## src/rtl/iso_tu_scheduler.sv

```systemverilog
// iso_tu_scheduler: isochronous TU scheduler producing per-lane data/stuffing/blank/idle selects
// Ports: clk, rst_n (async active-low); sched_start/sched_stop control; cfg_* timing config
// latched on start; sched_state, per-lane sched_sel/stream_en/blank_en/idle_en, sched_bs,
// sched_blank_id, sched_sr, sched_busy outputs, all registered.
// Optional macro ISO_SCHED_SR_EN: every 512th blank start emits sched_sr instead of sched_bs.
module iso_tu_scheduler #(
  parameter int MAX_LANES = 4,
  parameter int TU_SIZE   = 64,
  parameter int CNT_W     = 16
) (
  input  logic                           clk,
  input  logic                           rst_n,
  input  logic                           sched_start,
  input  logic                           sched_stop,
  input  logic [$clog2(MAX_LANES):0]     cfg_lanes,
  input  logic [5:0]                     cfg_tu_vld_size,
  input  logic [3:0]                     cfg_alt_up,
  input  logic [3:0]                     cfg_alt_down,
  input  logic [CNT_W-1:0]               cfg_h_active_sym,
  input  logic [CNT_W-1:0]               cfg_h_blank_sym,
  input  logic [CNT_W-1:0]               cfg_v_active,
  input  logic [CNT_W-1:0]               cfg_v_blank,
  output logic [1:0]                     sched_state,
  output logic [MAX_LANES-1:0]           sched_stream_en,
  output logic [MAX_LANES-1:0]           sched_blank_en,
  output logic [MAX_LANES-1:0]           sched_idle_en,
  output logic [2*MAX_LANES-1:0]         sched_sel,
  output logic                           sched_bs,
  output logic                           sched_blank_id,
  output logic                           sched_sr,
  output logic                           sched_busy
);
  localparam int LW  = $clog2(MAX_LANES) + 1;
  localparam int TPW = $clog2(TU_SIZE);
  typedef enum logic [1:0] {S_IDLE = 2'b00, S_ACTIVE = 2'b01, S_HBLANK = 2'b10, S_VBLANK = 2'b11} state_t;
  state_t                 r_state;
  logic [CNT_W:0]         r_hcnt;
  logic [CNT_W:0]         r_line;
  logic [TPW-1:0]         r_tu_pos;
  logic [4:0]             r_tu_idx;
  logic [5:0]             r_vld;
  logic [3:0]             r_alt_up;
  logic [3:0]             r_alt_dn;
  logic [CNT_W-1:0]       r_h_act;
  logic [CNT_W-1:0]       r_h_blk;
  logic [CNT_W-1:0]       r_v_act;
  logic [CNT_W-1:0]       r_v_blk;
  logic [MAX_LANES-1:0]   r_mask;
  logic [1:0]             r_o_state;
  logic [2*MAX_LANES-1:0] r_sel;
  logic [MAX_LANES-1:0]   r_stream;
  logic [MAX_LANES-1:0]   r_blank;
  logic [MAX_LANES-1:0]   r_idle;
  logic                   r_bs;
  logic                   r_bid;
  logic                   r_busy;
  logic [LW-1:0]          w_lanes;
  logic [MAX_LANES-1:0]   w_mask;
  logic [4:0]             w_alt_sum;
  logic                   w_up;
  logic [6:0]             w_vld_raw;
  logic [6:0]             w_cur_vld;
  logic [1:0]             w_kind;
  logic [2*MAX_LANES-1:0] w_sel;
  logic                   w_bs_evt;
  logic                   w_sr_hit;
  logic [CNT_W:0]         w_hcnt_nx;
  logic [CNT_W:0]         w_line_nx;
  logic [CNT_W:0]         w_h_tot;
  logic [CNT_W:0]         w_v_tot;
  logic                   w_tu_wrap;
  logic [4:0]             w_tu_idx_inc;
  logic [4:0]             w_tu_idx_nx;
  state_t                 w_first;
  state_t                 w_start_st;
  // lane count: 0 behaves as 1, oversize clamps to the physical lane count
  assign w_lanes = (cfg_lanes == '0) ? LW'(1) : (cfg_lanes > LW'(MAX_LANES)) ? LW'(MAX_LANES) : cfg_lanes;
  // valid size for the current TU: +1 during the first alt_up TUs of each alternation period
  assign w_alt_sum    = {1'b0, r_alt_up} + {1'b0, r_alt_dn};
  assign w_up         = (w_alt_sum != 5'd0) && (r_tu_idx < {1'b0, r_alt_up});
  assign w_vld_raw    = {1'b0, r_vld} + {6'd0, w_up};
  assign w_cur_vld    = (w_vld_raw > 7'(TU_SIZE)) ? 7'(TU_SIZE) : w_vld_raw;
  assign w_kind       = (r_state == S_IDLE) ? 2'b00 :
                        (r_state == S_ACTIVE) ? ((7'(r_tu_pos) < w_cur_vld) ? 2'b01 : 2'b10) : 2'b11;
  assign w_bs_evt     = r_state[1] && (r_hcnt == '0);
  assign w_hcnt_nx    = r_hcnt + 1'b1;
  assign w_line_nx    = r_line + 1'b1;
  assign w_h_tot      = {1'b0, r_h_act} + {1'b0, r_h_blk};
  assign w_v_tot      = {1'b0, r_v_act} + {1'b0, r_v_blk};
  assign w_tu_wrap    = r_tu_pos == TPW'(TU_SIZE - 1);
  assign w_tu_idx_inc = r_tu_idx + 5'd1;
  assign w_tu_idx_nx  = (w_tu_idx_inc >= w_alt_sum) ? 5'd0 : w_tu_idx_inc;
  // a line with no active symbols starts directly in HBLANK
  assign w_first      = (r_h_act == '0) ? S_HBLANK : S_ACTIVE;
  assign w_start_st   = (cfg_h_active_sym == '0) ? S_HBLANK : S_ACTIVE;
  for (genvar g = 0; g < MAX_LANES; g++) begin : g_lane
    assign w_mask[g]         = LW'(g) < w_lanes;
    assign w_sel[2*g +: 2]   = r_mask[g] ? w_kind : 2'b00;
  end
  always_ff @(posedge clk or negedge rst_n) begin
    if (!rst_n) begin
      r_state   <= S_IDLE;
      r_hcnt    <= '0;
      r_line    <= '0;
      r_tu_pos  <= '0;
      r_tu_idx  <= '0;
      r_vld     <= '0;
      r_alt_up  <= '0;
      r_alt_dn  <= '0;
      r_h_act   <= '0;
      r_h_blk   <= '0;
      r_v_act   <= '0;
      r_v_blk   <= '0;
      r_mask    <= '0;
      r_o_state <= '0;
      r_sel     <= '0;
      r_stream  <= '0;
      r_blank   <= '0;
      r_idle    <= '0;
      r_bs      <= 1'b0;
      r_bid     <= 1'b0;
      r_busy    <= 1'b0;
    end else begin
      r_o_state <= r_state;
      r_sel     <= w_sel;
      r_stream  <= r_mask & {MAX_LANES{w_kind == 2'b01}};
      r_blank   <= r_mask & {MAX_LANES{w_kind == 2'b11}};
      r_idle    <= r_mask & {MAX_LANES{w_kind == 2'b00}};
      r_bs      <= w_bs_evt && !w_sr_hit;
      r_bid     <= r_state == S_VBLANK;
      r_busy    <= r_state != S_IDLE;
      if (sched_stop) begin
        r_state  <= S_IDLE;
        r_hcnt   <= '0;
        r_line   <= '0;
        r_tu_pos <= '0;
        r_tu_idx <= '0;
      end else begin
        case (r_state)
          S_IDLE: if (sched_start) begin
            r_vld    <= cfg_tu_vld_size;
            r_alt_up <= cfg_alt_up;
            r_alt_dn <= cfg_alt_down;
            r_h_act  <= cfg_h_active_sym;
            r_h_blk  <= cfg_h_blank_sym;
            r_v_act  <= cfg_v_active;
            r_v_blk  <= cfg_v_blank;
            r_mask   <= w_mask;
            r_state  <= w_start_st;
          end
          S_ACTIVE: if (w_hcnt_nx >= {1'b0, r_h_act}) begin
            r_state  <= S_HBLANK;
            r_hcnt   <= '0;
            r_tu_pos <= '0;
            r_tu_idx <= '0;
          end else begin
            r_hcnt   <= w_hcnt_nx;
            r_tu_pos <= w_tu_wrap ? '0 : r_tu_pos + 1'b1;
            r_tu_idx <= w_tu_wrap ? w_tu_idx_nx : r_tu_idx;
          end
          S_HBLANK: if (w_hcnt_nx >= {1'b0, r_h_blk}) begin
            r_hcnt  <= '0;
            r_line  <= (w_line_nx < {1'b0, r_v_act} || r_v_blk != '0) ? w_line_nx : '0;
            r_state <= (w_line_nx < {1'b0, r_v_act} || r_v_blk == '0) ? w_first : S_VBLANK;
          end else begin
            r_hcnt <= w_hcnt_nx;
          end
          S_VBLANK: if (w_hcnt_nx >= w_h_tot) begin
            r_hcnt  <= '0;
            r_line  <= (w_line_nx >= w_v_tot) ? '0 : w_line_nx;
            r_state <= (w_line_nx >= w_v_tot) ? w_first : S_VBLANK;
          end else begin
            r_hcnt <= w_hcnt_nx;
          end
        endcase
      end
    end
  end
`ifdef ISO_SCHED_SR_EN
  logic [8:0] r_bs_cnt;
  logic       r_sr;
  // the 512th blank start since start/stop replaces its bs pulse with sr
  assign w_sr_hit = w_bs_evt && (&r_bs_cnt);
  always_ff @(posedge clk or negedge rst_n) begin
    if (!rst_n) begin
      r_bs_cnt <= '0;
      r_sr     <= 1'b0;
    end else begin
      r_sr     <= w_sr_hit;
      r_bs_cnt <= (sched_stop || (sched_start && r_state == S_IDLE)) ? 9'd0 : w_bs_evt ? r_bs_cnt + 9'd1 : r_bs_cnt;
    end
  end
  assign sched_sr = r_sr;
`else
  assign w_sr_hit = 1'b0;
  assign sched_sr = 1'b0;
`endif
  assign sched_state     = r_o_state;
  assign sched_sel       = r_sel;
  assign sched_stream_en = r_stream;
  assign sched_blank_en  = r_blank;
  assign sched_idle_en   = r_idle;
  assign sched_bs        = r_bs;
  assign sched_blank_id  = r_bid;
  assign sched_busy      = r_busy;
endmodule

```

## config.mk

```make
export PLATFORM = asap7
export DESIGN_NAME = iso_tu_scheduler
export DESIGN_NICKNAME = d
export VERILOG_FILES = /design/src/rtl/iso_tu_scheduler.sv
export SDC_FILE = /design/constraint.sdc
export NUM_CORES = 1
export LEC_CHECK = 0
export BUFFER_PORTS_ARGS = -buffer_cell BUFx3_ASAP7_75t_R
export CELL_PAD_IN_SITES_DETAIL_PLACEMENT = 1
export CELL_PAD_IN_SITES_GLOBAL_PLACEMENT = 2
export CORE_AREA = 1 1 21.5 21.7
export CORNER = TC
export CTS_CLUSTER_DIAMETER = 15
export DETAILED_ROUTE_END_ITERATION = 8
export DIE_AREA = 0 0 22.5 22.7
export GPL_TIMING_DRIVEN = 1
export PLACE_DENSITY = 0.87
export SLEW_MARGIN = 15
export SYNTH_ARGS = -nofsm -noshare
export SYNTH_HDL_FRONTEND = slang
export SYNTH_SLANG_ARGS = --single-unit
```

## constraint.sdc

```tcl
# times in ps, capacitances in fF
create_clock -name clk -period 720 [get_ports clk]
set_input_delay 36 -clock clk [delete_from_list [all_inputs] [get_ports clk]]
set_output_delay 36 -clock clk [all_outputs]
set_load 2 [all_outputs]
```

Word-level counts from Yosys, hierarchy flattened
Cells that the tools add are included.

word-level totals
  flip-flop bits (word level) = 154
  output and inout port bits = 26

cells by class
  add/subtract/negate cells = 8
  $lt $le $gt $ge = 14
  eq/ne operators = 10
  mux-type cells = 40
  bitwise logic cells = 4
  reductions and logical operators = 22

operators with widths
  operator                                           number
  two-way mux 17 bit                                 9
  case mux 17 bit (3 select lines)                   1
  logical NOT 16 bit                                 3
  adder 16 x 16 -> 17 bit                            2
  adder 17 x 1 -> 17 bit, second input constant      2
  greater-or-equal comparator 17 x 16 -> 1 bit       2
  greater-or-equal comparator 17 bit                 2
  case mux 17 bit (2 select lines)                   1
  two-way mux 2 bit                                  16
  two-way mux 5 bit                                  5
  two-way mux 6 bit                                  4
  logical NOT 17 bit                                 1
  < comparator 17 x 16 -> 1 bit                      1
  nonzero test 16 bit                                1
  AND 4 bit                                          3
  case mux 2 bit (4 select lines)                    1
  adder 6 x 1 -> 7 bit                               1
  > comparator 7 bit, second input constant          1
  < comparator 6 x 7 -> 1 bit                        1
  two-way mux 7 bit                                  1
  adder 6 x 1 -> 6 bit, second input constant        1
  equality test 2 bit, second input constant         3
  equality test 6 bit, second input constant         1
  < comparator 1 x 3 -> 1 bit, first input constant  2
  other kinds (22)                                   33

Logic depth before layout (Yosys ltp)
Gate-level depths: netlist of run 1.

  word-level depth = 12
  mapped depth = 17

Worst setup path before layout of run 1
OpenSTA, ideal clock, no wires.

  path kind = flip-flop to flip-flop
  start point = register r_hcnt[0]
  end point = register r_hcnt[6]
  library setup time = 28.2 ps
  arrival time = 572.1 ps
  required time = 691.8 ps
  slack = 119.8 ps
  cell stages (with the launch flop) = 17
  period minus slack after synthesis = 600.2 ps
  path through = DFFASRHQNx1 BUFx6f OR4x2 OR4x1 BUFx6f OR4x1 XOR2x2 AND2x4 MAJx2 OR2x2 OR3x1 OA211x2 OR5x1 OA211x2 BUFx6f OR4x1 OAI21x1

between the ends
  cells in the longest elaborated chain, start to end = 5
  elaborated cells on any way between the ends = 9

ends and longest elaborated chain
  item                                                              line           text
  start: declaration                                                37             logic [CNT_W:0] r_hcnt;
  start signal: assignment                                          157            r_hcnt <= w_hcnt_nx;
  start signal: assignment                                          166            r_hcnt <= w_hcnt_nx;
  start signal: assignment                                          173            r_hcnt <= w_hcnt_nx;
  adder 17 x 1 -> 17 bit (*)                                        86             assign w_hcnt_nx = r_hcnt + 1'b1;
  greater-or-equal comparator 17 bit, or another cell as far along  168            S_VBLANK: if (w_hcnt_nx >= w_h_tot) begin
  two-way mux 17 bit, on equally long branches                      168, 151, 161
  case mux 17 bit (3 select lines) (*)                              139            case (r_state)
  two-way mux 17 bit (*)                                            132            if (sched_stop) begin

Every way passes the cells marked *; elsewhere a longest branch is shown, timed or not.
A chain may end at the register's enable or synchronous reset.

Worst setup path in the final report of run 1
  start point = register r_hcnt[3]
  end point = register r_line[11]

between the ends
  cells in the longest elaborated chain, start to end = 4
  elaborated cells on any way between the ends = 6

ends and longest elaborated chain
  item                                                                                                       line      text
  adder 17 x 1 -> 17 bit (*)                                                                                 86
  greater-or-equal comparator 17 x 16 -> 1 bit / greater-or-equal comparator 17 bit (equally long branches)  161, 168
  != test 3 bit (no line) / != test 3 x 2 -> 1 bit (equally long branches)                                   -
  AND reduction 3 bit (no line) (*)                                                                          -
  end signal: assignment                                                                                     163       r_line <= (w_line_nx < {1'b0, r_v_act} || r_v_blk != '0) ? w_line_nx : '0;
  end signal: assignment                                                                                     170       r_line <= (w_line_nx >= w_v_tot) ? '0 : w_line_nx;
  end: declaration                                                                                           38        logic [CNT_W:0] r_line;

Marked as above.

==> results of run 1 <==
[per-layer routing]
metal  vias up  track usage, %  wire, um  share of wire, %
M6           0               0         0                 0
M4          99            2.91       241               5.8
M5           0            2.41        96               2.3
M7           -               0         0                 0
M3         512            22.7      2260                54
M1        4997               -         -                 -
M2        7535            21.1      1570                38
[worst paths after layout]
kind | startpoint | to | slack, ps | cells after the start
max | r_hcnt[3] | r_line[11] | 59 | 14
min | cfg_h_blank_sym[13] | r_h_blk[13] | 10 | 5
max reg2reg | r_hcnt[3] | r_line[11] | 59 | 14
min reg2reg | r_mask[1] | sched_sel[2] | 63 | 1
max in group asynchronous | rst_n | sched_blank_en[2] | 632 | 5
min in group asynchronous | rst_n | r_h_blk[3] | 14 | 5
[registers in the layout (all words and copies together) (netlist names)]
| register | count |
|---|---|
| sched_blank_id | 1 |
| r_hcnt | 17 |
| sched_busy | 1 |
| r_alt_dn | 4 |
| r_h_act | 16 |
| r_alt_up | 4 |
| sched_idle_en | 4 |
| r_vld | 6 |
| r_mask | 4 |
| sched_bs | 1 |
| r_v_blk | 16 |
| sched_sel | 8 |
| sched_state | 2 |
| r_v_act | 16 |
| r_tu_pos | 6 |
| sched_blank_en | 4 |
| r_tu_idx | 5 |
| r_h_blk | 16 |
| r_state | 2 |
| r_line | 17 |
| sched_stream_en | 4 |
[cell type report]
type,instances,area (sq um)
Tie cell,155,6.78
Timing Repair Buffer,366,28.6
Clock buffer,21,3.92
Clock inverter,11,1.27
Tap cell,152,4.43
Multi-Input combinational cell,871,98.6
Fill cell,2886,213
Sequential cell,154,58.4
Inverter,121,5.31
[cell families after synthesis]
| group | Yosys count |
|---|---|
| DFF | 154 |
| adders and majority gates | 54 |
| xor gates and xnor gates | 112 |
| and+or+nand+nor | 345 |
| other | 2 |
| buffers and inverters | 197 |
| AOI/OAI and AO/OA | 360 |
[metrics by stage]
step	total power [mW]	utilization, %	worst slack (ps)
floorplan	1.60	-	120
global placement	1.71	43.8	73.4
detailed placement	1.72	43.8	66.9
CTS	2.04	49.4	59.2
global route	2.13	49.4	43.3
finish	2.05	49.4	59.1
[worst max-delay path: stages (launching register included)]
cell,delay [ps]
DFFASRHQNx1,79
OR4x2,61
OR4x1,64
OR2x4,45
NAND2x1,18
AND2x2,36
XNOR2x2,37
OA211x2,35
OA21x2,24
OA211x2,36
OR5x1,52
OA211x2,72
BUFx3,44
AND2x4,25
AO21x2,22
[Yosys cell counts (3+ instances only)]
master       number
DFFASRHQNx1     154
AO21x1          141
INVx1           120
NOR2x1           83
XNOR2x2          67
BUFx2            60
AND2x2           58
MAJx2            51
OR2x2            47
XOR2x2           45
NAND2x1          43
OA21x2           43
AND3x1           34
OAI22x1          33
OR3x1            30
AOI21x1          22
OA211x2          22
OAI21x1          15
AND4x1           14
OA22x2           13
AO221x1          12
OR4x1            12
AO22x1           11
AO32x1           10
OR5x1             7
AO211x2           6
AND5x1            5
AOI211x1          5
AOI22x1           5
BUFx6f            5
AO222x2           4
AO31x2            4
AOI221x1          4
BUFx3             4
AO21x2            3
BUFx12f           3
BUFx4f            3
FAx1              3
NOR3x1            3
[power by group through the flow]
stage               logic (mW)  registers (mW)  clock network [mW]
floorplan                 1.17           0.436                   0
global placement          1.18           0.531                   0
detailed placement        1.19           0.532                   0
CTS                       1.28           0.528               0.234
global route              1.35           0.539               0.244
finish                    1.29           0.529               0.231
==> reports/results.ini, run 1 <==
[run_status]
outcome=finished clean

[setup_path]
setup.worst_path.start_class=flip-flop
worst-path-max-fanout=14
required_ps=802
cp-end-kind=flip-flop
worst-setup-path-type=reg2reg
crit_arrival_ps=743

[drt]
wl_per_cell_um=2.26
drt-total-wl_um=4180
drt_iter0_drc=282
ant_nets=0
drc_errors=0
first_pass_iters=4
vias=13143
via_per_inst=7.10

[timing]
finalSetupTns_ps=0
finalSetupViolations=0
fin_hold_ws_ps=9.52
post-route-period-util_pct=91.8
fin_crit_ps=661
tightestPinTransition_ps=209
slew-limit-headroom_pct=34.6
drv_slew=0
hold_viol_final=0
max_clock_freq_mhz=1510
fin_skew_ps=11.8
rsz0062_at_grt=no

[clock_tree]
clock-sinks=154
h-tree-depth=4
cts_buffer_depth=2
post-cts-setup-buffer-count=0
root_buffer=BUFx4
cts_hold_buffers=248
cts_buffers=17
clk_pin_slew_ps=17
clock_latency_ps=96
cts_tree=done

[synthesis]
syn_avg_cell_area_sq_um=0.138
yosys.area_share.simple_pct=18.7
synth_fa_ha_area_share_pct=4.32
yosys_warnings=1
synth_xor_area_share_pct=10.6
synth_cells=1224
synth_top_area_share_pct=34.5
synth-seq-cells=154
yosys-top-cells-area=DFFASRHQNx1 35%, AO21x1 7.3%, XNOR2x2 6.4%
synth_compound_area_share_pct=24.7
ys_seq_area_share_pct=34.5
netlist_area_sq_um=169
synth.distinct_cells=53
async_reset_ff_share_pct=100
synth_ff_type=DFFASRHQNx1
synth_area_leader_cell=DFFASRHQNx1
synth_comb_area_leader=compound AO/OA/AOI/OAI gates

[min_path]
hold_path.class=in2reg

[finish]
antenna_cells=0
drive_gt1_share_pct=45.7
layout.cells.non_filler=1851
finalNetCount=1774
stdcell_area_sq_um=207
area_growth_pct=22.6
final_cell_mix=249 x BUFx2, 154 x DFFASRHQNx1, 154 x TIEHIx1, 141 x AO21x1, 120 x INVx1
layout_commonest_cell=BUFx2

[global_route]
grt_max_degree=88
track_usage_pct=10.2
grt_overflow=0
grt_pass1_wl_um=6570
grt_pass1_vias=12942

[place]
dp_hpwl_um=2860
gp_congestion=0.565
place_area_sq_um=184
io_buffers=109
place_inst=1571

[run]
cap_violations=0

[floorplanning]
rows=76
io_pins=111
initial_utilization_pct=40.3
die_h_um=22.7
dieArea_sq_um=511
die_w_um=22.5
core_region_area_sq_um=420

[power]
p_int_mw=1.21
p_clk_share_pct=11.3
leakage_nw=155
seqPwrFrac_pct=25.8
power.density_mw_per_mm2=9880
p_comb_share_pct=62.9
switching_power_uw=836
max-vdd-ir-drop_uv=2800
swShare_pct=40.8

Note: power is estimated with default switching activity, not from simulation.
==> run 2, diff against run 1 <==
- CELL_PAD_IN_SITES_DETAIL_PLACEMENT: 1 -> unset
- CELL_PAD_IN_SITES_GLOBAL_PLACEMENT: 2 -> unset
- CORE_AREA: 1 1 21.5 21.7 -> 1 1 18.7 18.9
- DIE_AREA: 0 0 22.5 22.7 -> 0 0 19.7 19.9
- PLACE_DENSITY: 0.87 -> 0.81
==> run 2 against run 1 <==
Effect of this change: via count shrank 0.59%; clock power shrank 3%; sequential cell count is the same; total power shrank 1.3%; final cell count shrank 1.6%; register-to-register slack lost 36 ps; die area shrank 23%; worst setup slack lost 36 ps; sequential share of layout area grew 0.12 points; critical path type unchanged; largest power group unchanged; highest routed layer unchanged.
==> reports/results.ini, run 2 (synthesis results as in run 1) <==
[timing]
slew-limit-headroom_pct=33.1  ; was 34.6%
tightestPinTransition_ps=214  ; was 209 ps
setup_slack_ps=22.8  ; was 59.1 ps
finalSetupViolations=0  ; unchanged
drv_slew=0  ; unchanged
max_clock_freq_mhz=1430  ; was 1510 MHz
hold_viol_final=0  ; unchanged
fin_crit_ps=697  ; was 661 ps
finalSetupTns_ps=0  ; unchanged
rsz0062_at_grt=no  ; unchanged
post-route-period-util_pct=96.8  ; was 91.8%
fin_skew_ps=7.13  ; was 11.8 ps
fin_hold_ws_ps=4.83  ; was 9.52 ps

[place]
place_inst=1551  ; was 1571
pre_cts_ws_ps=35.5  ; was 66.9 ps
gp_congestion=0.583  ; was 0.565
dp_hpwl_um=2510  ; was 2860 um
place_area_sq_um=183  ; was 184 sq um
io_buffers=109  ; unchanged

[setup_path]
crit_chain=OR4x2 > OR4x1 > OR2x4 > NAND2x1 > AND2x2 > XNOR2x2 > OA211x2 > OA21x2 > OA211x2 > OR5x1 > OA211x2 > NAND2x2 > OAI22x1  ; was OR4x2 > OR4x1 > OR2x4 > NAND2x1 > AND2x2 > XNOR2x2 > OA211x2 > OA21x2 > OA211x2 > OR5x1 > OA211x2 > BUFx3 > AND2x4 > AO21x2
worst-setup-path-type=reg2reg  ; unchanged
crit_arrival_ps=773  ; was 743 ps
required_ps=796  ; was 802 ps
slowest_delay_ps=88  ; was 79 ps
cpMaxStageDelayCell=DFFASRHQNx1  ; unchanged
crit_path_frequent_cell=OA211x2  ; unchanged
cp-end-kind=flip-flop  ; unchanged
worst-path-max-fanout=20  ; was 14
setup.worst_path.start_class=flip-flop  ; unchanged

[drt]
ant_nets=0  ; unchanged
route.m4.wl_um=318  ; was 241 um
drc_errors=0  ; unchanged
wl_m2_um=1240  ; was 1570 um
via_per_inst=7.17  ; was 7.10
first_pass_iters=4  ; unchanged
dr_wl_m3_um=1970  ; was 2260 um
drt_iter0_drc=333  ; was 282
wl_per_cell_um=1.99  ; was 2.26 um
vias=13066  ; was 13143
drt-total-wl_um=3620  ; was 4180 um

[clock_tree]
cts-resized-gates=0
clk_pin_slew_ps=18  ; was 17 ps
cts_buffer_depth=2  ; unchanged
cts_buffers=17  ; unchanged
h-tree-depth=4  ; unchanged
clock_latency_ps=88  ; was 96 ps
root_buffer=BUFx4  ; unchanged
clock-sinks=154  ; unchanged
cts_tree=done  ; unchanged

[finish]
area_growth_pct=22.1  ; was 22.6%
antenna_cells=0  ; unchanged
finalNetCount=1765  ; was 1774
drive_gt1_share_pct=45.4  ; was 45.7%
fillerInstances=1498  ; was 2886
stdcell_area_sq_um=206  ; was 207 sq um
layout_commonest_cell=BUFx2  ; unchanged
reg_top3=r_hcnt x17, r_line x17  ; unchanged
final_cell_mix=241 x BUFx2, 154 x DFFASRHQNx1, 154 x TIEHIx1, 141 x AO21x1, 120 x INVx1  ; was 249 x BUFx2, 154 x DFFASRHQNx1, 154 x TIEHIx1, 141 x AO21x1, 120 x INVx1
final_util_pct=65.6  ; was 49.4%
multiInputGateArea_sq_um=98.6  ; unchanged
layout.cells.non_filler=1822  ; was 1851
ff_latch_area_sq_um=58.4  ; unchanged

[global_route]
grt_max_degree=111  ; was 88
track_usage_pct=11.4  ; was 10.2%
grt_overflow=0  ; unchanged
grt_pass1_wl_um=5860  ; was 6570 um
grt_pass1_vias=12343  ; was 12942

[min_path]
hold_path.class=in2reg  ; unchanged

[run_status]
outcome=finished clean  ; unchanged

[power]
power.density_mw_per_mm2=9790  ; was 9880 mW/mm^2
total_power_mw=2.02  ; was 2.05 mW
max-vdd-ir-drop_uv=2950  ; was 2800 uV
leakage_nw=154  ; was 155 nW

[floorplanning]
initial_utilization_pct=53.7  ; was 40.3%
io_pins=111  ; unchanged
dieArea_sq_um=392  ; was 511 sq um
die_h_um=19.9  ; was 22.7 um
die_w_um=19.7  ; was 22.5 um
core_region_area_sq_um=315  ; was 420 sq um
rows=66  ; was 76

[run]
cap_violations=0  ; unchanged

run 2: layout make-up:
class                      count  share of cell area (%)
tap                          132                    1.86
tie                          155                    3.28
clock inverter                13                    1.07
timing repair buffer         357                    13.5
clock buffer                  19                    1.70
inverter                     121                    2.57
multi-input combinational    871                    47.8
sequential                   154                    28.3
run 2: worst paths after layout:
check / endpoint / start / slack [ps] / cells past startpoint
setup / recovery: r_line[7] / r_hcnt[2] / 23 / 13
hold / removal: r_h_act[15] / cfg_h_active_sym[15] / 5 / 4
setup reg to reg: r_line[7] / r_hcnt[2] / 23 / 13
hold reg to reg: sched_sel[2] / r_mask[1] / 62 / 1
max in group asynchronous: r_v_act[2] / rst_n / 637 / 3
min in group asynchronous: r_v_blk[15] / rst_n / 14 / 3
run 2: critical path, delay by kind of cell (launching register included):
kind | cells | cell delay (ps)
AOI/OAI and AO/OA | 5 | 200
and+or+nand+nor | 7 | 351
xor gates and xnor gates | 1 | 37
DFF | 1 | 88
run 2: routing by layer:
layer  GRT usage [%]  share of wire (%)  vias up
M2              24.3                 34     7232
M4              2.35                8.8       92
M5              2.48                2.5        0
M7                 0                  0        -
M6                 0                  0        0
M1                 -                  -     4979
M3              26.0                 54      763
run 2: power by group:
| part | switching (mW) | internal [mW] | leakage, nW | total, mW |
|---|---|---|---|---|
| sequential | 0.175 | 0.354 | 24.9 | 0.529 |
| clock | 0.113 | 0.111 | 6.85 | 0.225 |
| combinational | 0.537 | 0.731 | 122 | 1.27 |
| total | 0.825 | 1.20 | 154 | 2.02 |
run 2: repair_timing:
item | 4_1_cts | 5_1_grt
setup buffers | 0 | 0
hold buffers | 235 | 4
endpoints found under the hold margin | 127 | 4
==> run 3, diff against run 2 <==
- clock period: 720 -> 700 ps (I/O delays scaled with it)
==> run 3 against run 2 <==
Effect of this change: sequential share of layout area shrank 0.14 points; utilization grew 0.33 points; sequential power increased by 2%; first-iteration DRC count increased by 12%; via count up 1.0%; combinational power increased by 3%; wire length decreased by 0.97%; non-clock buffer count rose by 7; final area grew 0.50%; register-to-register slack gained 13 ps; critical path depth up 1; global-route usage is 0.20 points lower; largest power group unchanged.
==> reports/results.ini, run 3 (synthesis results as in run 1) <==
[timing]
max_clock_freq_mhz=1510  ; was 1430 MHz
fin_skew_ps=6.97  ; was 7.13 ps
rsz0062_at_grt=no  ; unchanged
post-route-period-util_pct=94.8  ; was 96.8%
fin_hold_ws_ps=5.26  ; was 4.83 ps
hold_viol_final=0  ; unchanged
setup_slack_ps=36.3  ; was 22.8 ps
finalSetupViolations=0  ; unchanged
finalSetupTns_ps=0  ; unchanged
tightestPinTransition_ps=237  ; was 214 ps
fin_crit_ps=664  ; was 697 ps
slew-limit-headroom_pct=26.0  ; was 33.1%
drv_slew=0  ; unchanged

[power]
total_power_mw=2.09  ; was 2.02 mW
leakage_nw=156  ; was 154 nW
power.density_mw_per_mm2=10100  ; was 9790 mW/mm^2
max-vdd-ir-drop_uv=3050  ; was 2950 uV

[floorplanning]
initial_utilization_pct=53.7  ; unchanged
rows=66  ; unchanged
die_h_um=19.9  ; unchanged
core_region_area_sq_um=315  ; unchanged
die_w_um=19.7  ; unchanged
io_pins=111  ; unchanged
dieArea_sq_um=392  ; unchanged

[finish]
drive_gt1_share_pct=45.6  ; was 45.4%
fillerInstances=1465  ; was 1498
layout_commonest_cell=BUFx2  ; unchanged
final_cell_mix=244 x BUFx2, 154 x DFFASRHQNx1, 154 x TIEHIx1, 141 x AO21x1, 120 x INVx1  ; was 241 x BUFx2, 154 x DFFASRHQNx1, 154 x TIEHIx1, 141 x AO21x1, 120 x INVx1
area_growth_pct=22.7  ; was 22.1%
antenna_cells=0  ; unchanged
layout.cells.non_filler=1829  ; was 1822
finalNetCount=1772  ; was 1765
reg_top3=r_hcnt x17, r_line x17  ; unchanged

[drt]
via_per_inst=7.22  ; was 7.17
ant_nets=0  ; unchanged
drt-total-wl_um=3590  ; was 3620 um
drt_iter0_drc=373  ; was 333
first_pass_iters=4  ; unchanged
drc_errors=0  ; unchanged
vias=13201  ; was 13066
wl_per_cell_um=1.96  ; was 1.99 um

[global_route]
track_usage_pct=11.2  ; was 11.4%
grt_pass1_vias=12278  ; was 12343
grt_pass1_wl_um=5790  ; was 5860 um
grt_overflow=0  ; unchanged
grt_max_degree=112  ; was 111

[setup_path]
slowest_delay_ps=78  ; was 88 ps
crit_chain=OR4x2 > OR4x1 > OR2x4 > NAND2x1 > AND2x2 > XNOR2x2 > OA211x2 > OA21x2 > OA211x2 > OR5x1 > OA211x2 > BUFx3 > AND2x4 > AO21x2  ; was OR4x2 > OR4x1 > OR2x4 > NAND2x1 > AND2x2 > XNOR2x2 > OA211x2 > OA21x2 > OA211x2 > OR5x1 > OA211x2 > NAND2x2 > OAI22x1
reg2regPathDepth=14  ; was 13
crit_family=simple AND/OR/NAND/NOR gates  ; unchanged
setup.worst_path.start_class=flip-flop  ; unchanged
crit_buf_inv=1  ; was 0
required_ps=778  ; was 796 ps
crit_path_frequent_cell=OA211x2  ; unchanged
crit_arrival_ps=742  ; was 773 ps
cpMaxStageDelayCell=DFFASRHQNx1  ; unchanged
worst-path-max-fanout=13  ; was 20
cp_num_cells=14  ; was 13
worst-setup-path-type=reg2reg  ; unchanged
cp-end-kind=flip-flop  ; unchanged

[place]
pre_cts_ws_ps=49.4  ; was 35.5 ps
io_buffers=109  ; unchanged
place_inst=1553  ; was 1551
dp_hpwl_um=2510  ; about the same
gp_congestion=0.588  ; was 0.583

[clock_tree]
clock-sinks=154  ; unchanged
h-tree-depth=4  ; unchanged
cts_buffer_depth=2  ; unchanged
cts_tree=done  ; unchanged
clk_pin_slew_ps=19  ; was 18 ps
post-cts-setup-buffer-count=0  ; unchanged
cts_buffers=17  ; unchanged
root_buffer=BUFx4  ; unchanged
clock_latency_ps=88  ; about the same

[min_path]
hold_path.class=in2reg  ; unchanged
whs_path_depth=5  ; was 4

[run_status]
outcome=finished clean  ; unchanged

[run]
cap_violations=0  ; unchanged

-- run 3: path summary, 6_finish.rpt --
path / from / endpoint / slack (ps)
setup / recovery: r_hcnt[3] / r_line[15] / 36
hold reg to reg: r_mask[2] / sched_sel[4] / 63
min in group asynchronous: rst_n / sched_sel[5] / 7
hold / removal: sched_start / r_state[0] / 5
max in group asynchronous: rst_n / r_v_act[2] / 606
setup reg to reg: r_hcnt[3] / r_line[15] / 36
-- run 3: tightest hold or removal path: cells and delay by family --
family | cells | cell delay [ps]
AOI/OAI and AO/OA | 3 | 44
buffers and inverters | 2 | 28
-- run 3: metrics by stage --
step	utilization (%)	instance area, sq um
after global routing	65.9	207
after detailed placement	58.3	184
after floorplan	-	176
final	65.9	207
after global placement	58.3	184
after CTS	65.7	207
-- run 3: where the power goes --
group	internal [mW]	switching [mW]	leakage [nW]
clock network	0.120	0.117	7.06
logic	0.758	0.556	124
registers	0.364	0.176	24.9
-- run 3: layer usage --
metal	GRT usage (%)	routed length, um	vias to the layer above
M7	0	0	-
M3	25.4	1940	841
M6	0	0	0
M1	-	-	4993
M5	2.45	88	0
M2	24.2	1240	7269
M4	2.20	317	98
-- run 3: final cells by class --
type | instances | area (sq um) | area share (%)
multi-input cells | 871 | 98.6 | 47.5
inverters | 121 | 5.31 | 2.56
well taps | 132 | 3.85 | 1.86
clock inverters | 12 | 2.29 | 1.10
clock buffers | 20 | 3.72 | 1.79
tie cells | 155 | 6.78 | 3.27
flip-flops and latches | 154 | 58.4 | 28.1
repair buffers | 364 | 28.6 | 13.8
-- run 3: what timing repair did --
action / CTS / global route
hold endpoints to repair: 125 / 13
hold buffers: 238 / 4
gates resized for setup: 0 / 0
